===== config.mk =====
export PLATFORM = ihp-sg13g2
export DESIGN_NAME = cntr_pwm_cmp
export DESIGN_NICKNAME = d
export VERILOG_FILES = /design/src/rtl/cntr_pwm_cmp.sv
export SDC_FILE = /design/constraint.sdc
export NUM_CORES = 1
export LEC_CHECK = 0
export BUFFER_PORTS_ARGS = -buffer_cell sg13g2_buf_2
export CORE_AREA = 25 25 88 91
export DETAILED_ROUTE_END_ITERATION = 7
export DIE_AREA = 0 0 113 116
export PLACE_DENSITY = 0.68
export SYNTH_ARGS = -nofsm -noshare
export SYNTH_HDL_FRONTEND = slang
export SYNTH_SLANG_ARGS = --single-unit

===== constraint.sdc =====
create_clock -name CLK -period 3.96 [get_ports CLK]
set_input_delay 1.188 -clock CLK [delete_from_list [all_inputs] [get_ports CLK]]
set_output_delay 1.188 -clock CLK [all_outputs]
set_load 0.02 [all_outputs]

===== src/rtl/cntr_pwm_cmp.sv =====
// -----------------------------------------------------------------------------
// cntr_pwm_cmp
//
// Purpose:
//   Consumes the count value of an upstream counter. It compares that count
//   against a duty threshold to drive a registered PWM output. It also detects
//   counter wrap-around and pulses once per period.
//
//   Duty updates are double-buffered. An accepted duty waits in a pending
//   register and becomes active only on a wrap, so no PWM period is glitched.
//   On the wrap cycle itself the pending duty already governs the compare.
//
// Parameters:
//   WIDTH     - width of cnt and duty_in
//   REVERSE   - 0: upstream counts up (wrap when cnt < prev_cnt)
//               1: upstream counts down (wrap when cnt > prev_cnt)
//   INIT_DUTY - active duty after reset
//
// Ports:
//   CLK         in   clock, rising edge
//   RST         in   synchronous active-high reset
//   cnt         in   [WIDTH-1:0] counter value, may change every cycle
//   duty_in     in   [WIDTH-1:0] new duty threshold
//   duty_valid  in   duty_in is valid
//   duty_ready  out  a duty can be accepted (pending buffer empty)
//   pwm_out     out  registered PWM output, (cnt < duty) with 1-cycle latency
//   wrap_pulse  out  registered one-cycle pulse per detected wrap
//   state_dbg   out  FSM state for observation: 0 = S_INIT, 1 = S_RUN
//   period_cnt  out  [15:0] saturating wrap counter; present only when
//                    CNTR_PWM_CMP_PERIOD_CNT_EN is defined
//
// Optional feature macro: CNTR_PWM_CMP_PERIOD_CNT_EN
// -----------------------------------------------------------------------------
module cntr_pwm_cmp #(
  parameter int WIDTH     = 5,
  parameter int REVERSE   = 0,
  parameter int INIT_DUTY = 0
) (
  input  logic             CLK,
  input  logic             RST,
  input  logic [WIDTH-1:0] cnt,
  input  logic [WIDTH-1:0] duty_in,
  input  logic             duty_valid,
  output logic             duty_ready,
  output logic             pwm_out,
  output logic             wrap_pulse,
`ifdef CNTR_PWM_CMP_PERIOD_CNT_EN
  output logic [15:0]      period_cnt,
`endif
  output logic             state_dbg
);

  localparam logic [WIDTH-1:0] INIT_DUTY_W = INIT_DUTY[WIDTH-1:0];

  typedef enum logic {
    S_INIT = 1'b0,
    S_RUN  = 1'b1
  } state_t;

  state_t           state;
  logic [WIDTH-1:0] prev_cnt;
  logic [WIDTH-1:0] pending;
  logic             pending_full;
  logic [WIDTH-1:0] active_duty;

  logic             wrap;
  logic             accept;
  logic             swap;
  logic [WIDTH-1:0] duty_eff;

  // Handshake: a duty transfers on any rising edge where duty_valid and
  // duty_ready are both high. duty_ready depends only on internal state
  // (never on duty_valid), and the source must hold duty_valid and duty_in
  // stable until the transfer happens. While duty_ready is low, duty_in is
  // ignored.
  assign duty_ready = !pending_full;
  assign accept     = duty_valid && duty_ready;

  // The first sample after reset has no valid predecessor, so wrap is
  // suppressed in S_INIT. Equal samples (a stalled counter) never wrap.
  always_comb begin
    wrap = 1'b0;
    if (state == S_RUN) begin
      if (REVERSE != 0) wrap = (cnt > prev_cnt);
      else              wrap = (cnt < prev_cnt);
    end
  end

  // Accept and swap are mutually exclusive: a swap needs pending_full=1,
  // which holds duty_ready low.
  assign swap     = wrap && pending_full;
  assign duty_eff = swap ? pending : active_duty;

  always_ff @(posedge CLK) begin
    if (RST) begin
      state        <= S_INIT;
      prev_cnt     <= '0;
      pending      <= '0;
      pending_full <= 1'b0;
      active_duty  <= INIT_DUTY_W;
      pwm_out      <= 1'b0;
      wrap_pulse   <= 1'b0;
    end else begin
      case (state)
        S_INIT:  state <= S_RUN;
        S_RUN:   state <= S_RUN;
        default: state <= S_INIT;
      endcase

      prev_cnt   <= cnt;
      pwm_out    <= (cnt < duty_eff);
      wrap_pulse <= wrap;

      if (swap) begin
        active_duty  <= pending;
        pending_full <= 1'b0;
      end else if (accept) begin
        pending      <= duty_in;
        pending_full <= 1'b1;
      end
    end
  end

  assign state_dbg = (state == S_RUN);

`ifdef CNTR_PWM_CMP_PERIOD_CNT_EN
  always_ff @(posedge CLK) begin
    if (RST) begin
      period_cnt <= '0;
    end else if (wrap && (period_cnt != 16'hFFFF)) begin
      period_cnt <= period_cnt + 16'd1;
    end
  end
`endif

endmodule


==> impl_metrics.toml, run 1 <==
[run_status]
outcome = "completed"

[detailed_routing]
ant_nets = 0
vias = 777
drt_iter0_drc = 59
viasPerCell = 5.21
dr.pass1.iters = 3
drc = 0
wl_mm = 2.86
routedWlPerCell_um = 19.2

[clock_network]
numCtsBuffers = 5
cts_resized = 0
ctsHtreeMaxLevel = 2
cts_max_path_buffers = 2
cts.sinks = 19
cts_tree = "done"
clockRootBuffer = "buf_2"
postCtsSetupBuffers = 0
hold_buffers = 0
clock_latency_ps = 180
clkTransAtPathRegs_ps = 50

[sta]
rsz0062_at_grt = "no"
slew_viol_final = 0
drv_fanout = 0
finalHoldViolCount = 0
max-slew-margin-rel_pct = 92.2
tightestPinTransition_ps = 197
setup_viol = 0
finClkSkew_ps = 3.22
fin_setup_tns_ps = 0
worst_hold_slack_ps = 297
min_period_ps = 2220
fmax_mhz = 450
period_share_pct = 56.2

[global_routing]
grt_util_all_layers_pct = 3.38
grt_overflow = 0
grt_pass1_vias = 806
grt_max_degree = 9
grt_pass1_wl_mm = 4.73
antenna_found_initial = 0

[placement]
place_congestion = 0.473
portBuffers = 16
hpwl_mm = 2.30

[synthesis]
synth_seq_cells = 19
ys_types = 26
yosys-top-cells-area = "dfrbpq_1 51%, nand2_1 5.2%, mux2_2 4.4%, nor2b_1 4.0%, o21ai_1 4.0%"
synth-warning-count = 1
syn-cell-area_um2 = 1810
yosysTopAreaCell = "dfrbpq_1"
ys_seq_area_share_pct = 51.5
avgSynthCellArea_um2 = 16.4
synth_top_area_share_pct = 51.5
synth_cells = 110

[cells_and_area]
finalNetCount = 163
antenna_cells = 0
area_growth_syn_to_layout_pct = 15.9
fillers = 256
drive_gt1_share_pct = 18.1

[critical_path]
endpoint_kind = "flop"
worst-path-max-fanout = 8
arrival_ps = 2270
crit_required_ps = 4010
reg2reg_from = "prev_cnt[0]"
ff2ff_setup_slack_ps = 2650
cp-start-kind = "input port"
r2r_end = "pwm_out"
reg2regPathDepth = 7
crit_type = "in2reg"

[flow_run]
drv_cap = 0

[min_path]
min_from = "state_dbg"
hold_class = "reg2reg"
whs_endpoint = "wrap_pulse"
worstHoldPathCells = 2

[floorplan]
dieArea_um2 = 13100
fp.dieH_um = 116
io-pin-count = 17
rows = 17
fp.coreArea_um2 = 4010
die_x_um = 113
taps = 0
initial_core_util_pct = 45.1

[pwr]
powerDensity_nw_per_um2 = 172
ir_drop_mv = 1.30
p_leak_nw = 124
==> placed cells by master (no fill, tap or decap) <==
cell,synthesis,layout
buf_2,0,21
dfrbpq_1,19,19
tiehi,1,19
nand2_1,13,13
inv_1,10,11
nor2_1,9,9
nor2b_1,8,8
o21ai_1,8,8
a21oi_1,7,7
nand2b_1,7,7
mux2_2,4,4
and2_1,4,4
a221oi_1,3,3
buf_1,1,3
a22oi_1,2,2
or4_1,2,2
nand3_1,1,1
or2_1,1,1
mux2_1,1,1
or4_2,1,1
and4_1,1,1
nand3b_1,1,1
or3_2,1,1
nand4_1,1,1
nor3_1,1,1
==> worst max-delay path, cell delays in order <==
cell and delay [ps]:
buf_2 70, nand2b_1 100, a221oi_1 140, a221oi_1 140, buf_1 170, or4_2 270, and4_1 90, a221oi_1 100
==> worst max path at each step <==
stage | cells past startpoint | start | slack, ps | endpoint
3_5_place_dp | 8 | cnt[0] | 1570 | pwm_out
6_report | 8 | cnt[0] | 1740 | pwm_out
3_3_place_gp | 8 | cnt[0] | 1600 | pwm_out
2_1_floorplan | 8 | cnt[0] | 1740 | pwm_out
5_1_grt | 8 | cnt[0] | 1630 | pwm_out
4_1_cts | 8 | cnt[0] | 1760 | pwm_out
==> routing by layer <==
layer   wire length (um)  vias up  track usage [%]
Metal1                 -      440                -
Metal2              1710      325             9.00
Metal3              1090       12             4.93
Metal4                62        0                0
Metal5                 0        -                0
==> stage by stage <==
stage	cells	total power, mW	utilization (%)	instance area, um^2	worst slack [ps]
6_report	149	0.360	52.3	2100	1740
3_5_place_dp	143	0.300	51.0	2050	1570
5_1_grt	149	0.377	52.3	2100	1630
2_1_floorplan	128	0.291	-	1940	1740
4_1_cts	149	0.364	52.3	2100	1760
3_3_place_gp	143	0.299	51.0	2050	1600
==> power by group <==
| group | switching (mW) | total [mW] | internal (mW) |
|---|---|---|---|
| clock | 0.0379 | 0.0638 | 0.0258 |
| sequential | 0.00293 | 0.269 | 0.266 |
| combinational | 0.0162 | 0.0278 | 0.0116 |
| total | 0.0569 | 0.360 | 0.303 |
==> cell usage after synthesis <==
library cell  number
a221oi_1           3
or4_1              2
a21oi_1            7
a22oi_1            2
dfrbpq_1          19
mux2_1             1
nand2_1           13
nand3_1            1
o21ai_1            8
or3_2              1
or2_1              1
nor3_1             1
buf_1              1
buf_8              1
and2_1             4
buf_4              2
mux2_2             4
tiehi              1
or4_2              1
nor2_1             9
nand2b_1           7
inv_1             10
nor2b_1            8
and4_1             1
nand4_1            1
nand3b_1           1
==> state kept, by name, indices dropped and copies added (netlist names) <==
signal,count
pwm_out,1
wrap_pulse,1
active_duty,5
pending,5
state_dbg,1
pending_full,1
prev_cnt,5
==> cells by family after synthesis <==
group	count (synthesis)	share of synthesized area, %
mux	5	5.42
flops	19	51.5
simple gates	51	25.3
other cells	1	0.401
compound gates	20	11.1
buf+inv	14	6.32
==> area by class of cell <==
| class | count | area (um^2) | share of cell area, % |
|---|---|---|---|
| sequential | 19 | 931 | 44.4 |
| multi-input combinational | 76 | 757 | 36.1 |
| timing repair buffer | 19 | 167 | 7.96 |
| tie | 19 | 138 | 6.57 |
| inverter | 10 | 54.4 | 2.60 |
| clock buffer | 5 | 45.4 | 2.16 |
| clock inverter | 1 | 5.44 | 0.260 |
No activity file was read; power rests on OpenSTA's default activity.
==> run 2, diff against run 1 <==
--- a/config.mk
+++ b/config.mk
@@ -9,7 +9,7 @@
 export CORE_AREA = 25 25 88 91
 export DETAILED_ROUTE_END_ITERATION = 7
 export DIE_AREA = 0 0 113 116
-export PLACE_DENSITY = 0.68
+export PLACE_DENSITY = 0.71
 export SYNTH_ARGS = -nofsm -noshare
 export SYNTH_HDL_FRONTEND = slang
 export SYNTH_SLANG_ARGS = --single-unit
==> constraint.sdc (replaced) <==
create_clock -name CLK -period 1.9 [get_ports CLK]
set_input_delay 0.57 -clock CLK [delete_from_list [all_inputs] [get_ports CLK]]
set_output_delay 0.57 -clock CLK [all_outputs]
set_load 0.02 [all_outputs]
==> run 2 against run 1 <==
Compared with the run above: total power increased by 110%; via count decreased by 0.13%; combinational power increased by 110%; largest cell class unchanged; hold slack improved by 0.91 ps; register-to-register slack got worse by 2000 ps; non-clock buffer count increased by 1; highest routed layer is now Metal5; setup slack got worse by 1400 ps; first-iteration DRC count decreased by 1.7%; sequential power increased by 110%; final area increased by 0.35%; flip-flop and latch count unchanged.
==> impl_metrics.toml, run 2 (synthesis results as in run 1) <==
[sta]
finalHoldViolCount = 0
fin_setup_tns_ps = 0
rsz0062_at_grt = "no"
fmax_mhz = 628
min_period_ps = 1590
finClkSkew_ps = 3.62
setup_viol = 0
drv_fanout = 0
period_share_pct = 83.8
tightestPinTransition_ps = 202
slew_viol_final = 0
max-slew-margin-rel_pct = 91.9
setup_ws_ps = 308

[detailed_routing]
wl_mm = 2.80
viasPerCell = 5.17
routedWlPerCell_um = 18.7
dr.pass1.iters = 4
ant_nets = 0
drt_iter0_drc = 58
vias = 776
drc = 0

[placement]
dpl.cell_count = 144
portBuffers = 16
place_congestion = 0.473
pre_cts_slack_ps = 119
hpwl_mm = 2.28

[clock_network]
clock_latency_ps = 190
cts.sinks = 19
postCtsSetupBuffers = 0
hold_buffers = 0
clkTransAtPathRegs_ps = 60
cts_tree = "done"
clockRootBuffer = "buf_2"
ctsHtreeMaxLevel = 2
cts_max_path_buffers = 2
cts_resized = 0
numCtsBuffers = 5

[cells_and_area]
finalNetCount = 164
mostFrequentLayoutCell = "buf_2"
layout_common_cells = "21 x buf_2, 19 x dfrbpq_1, 19 x tiehi"
drive_gt1_share_pct = 18.0
reg_top3 = "active_duty x5, pending x5, prev_cnt x5"
area_growth_syn_to_layout_pct = 16.3
antenna_cells = 0
fin_cells = 150

[global_routing]
grt_pass1_wl_mm = 4.67
grt_util_all_layers_pct = 3.26
grt_overflow = 0
grt_pass1_vias = 813
grt_max_degree = 9
antenna_found_initial = 0

[min_path]
hold_class = "reg2reg"

[critical_path]
arrival_ps = 1650
reg2regPathDepth = 8
crit_start = "cnt[0]"
crit_type = "in2reg"
reg2reg_from = "prev_cnt[0]"
crit_end = "pwm_out"
worst-path-max-fanout = 7
ff2ff_setup_slack_ps = 610
cp-start-kind = "input port"
crit_required_ps = 1950
endpoint_kind = "flop"
r2r_end = "pwm_out"

[floorplan]
io-pin-count = 17
die_x_um = 113
rows = 17
dieArea_um2 = 13100
taps = 0
fp.coreArea_um2 = 4010
fp.dieH_um = 116
initial_core_util_pct = 45.1

[pwr]
powerDensity_nw_per_um2 = 359
power.switching_uw = 123
intPower_uw = 632
p_clk_share_pct = 18.1
switching_share_pct = 16.3
p_leak_nw = 126
seqPwrFrac_pct = 74.1
combPwrFrac_pct = 7.8
ir_drop_mv = 3.99

[run_status]
outcome = "completed"

[flow_run]
drv_cap = 0
==> run 2: critical path: stages <==
cell	delay, ps
buf_2	70
nand2b_1	100
a221oi_1	130
a221oi_1	120
buf_1	150
buf_1	110
or4_1	190
and4_1	100
a221oi_1	110
==> run 2: worst min path at each step <==
stage / from / end / cells after the start
global route: state_dbg / wrap_pulse / 2
detailed placement: state_dbg / wrap_pulse / 2
floorplan: pending[4] / pending[4] / 2
global placement: state_dbg / wrap_pulse / 2
CTS: state_dbg / wrap_pulse / 2
finish: state_dbg / wrap_pulse / 2
==> run 2: stage by stage <==
step	hold slack (ps)	power, mW	instance area, um^2	util [%]
after floorplan	278	0.606	1940	-
after global placement	280	0.624	2050	51.2
after detailed placement	279	0.626	2050	51.2
after CTS	299	0.760	2100	52.5
after global routing	319	0.784	2100	52.5
final	298	0.755	2100	52.5
==> run 2: layout make-up <==
class / instances / area [um^2]
sequential: 19 / 931
inverter: 10 / 54.4
clock inverter: 1 / 5.44
multi-input combinational: 76 / 757
timing repair buffer: 20 / 174
fill: 233 / 1910
clock buffer: 5 / 45.4
tie: 19 / 138
==> run 2: power groups by stage <==
| stage | Combinational (mW) | Clock [mW] | Sequential (mW) |
|---|---|---|---|
| 3_5_place_dp | 0.0578 | 0 | 0.568 |
| 3_3_place_gp | 0.0566 | 0 | 0.568 |
| 5_1_grt | 0.0661 | 0.158 | 0.560 |
| 6_report | 0.0585 | 0.137 | 0.560 |
| 2_1_floorplan | 0.0390 | 0 | 0.567 |
| 4_1_cts | 0.0581 | 0.142 | 0.559 |
==> run 2: metal layers <==
layer / wire, um / track usage, %
Metal5: 10 / 0
Metal4: 20 / 0
Metal3: 1080 / 4.45
Metal2: 1700 / 9.07
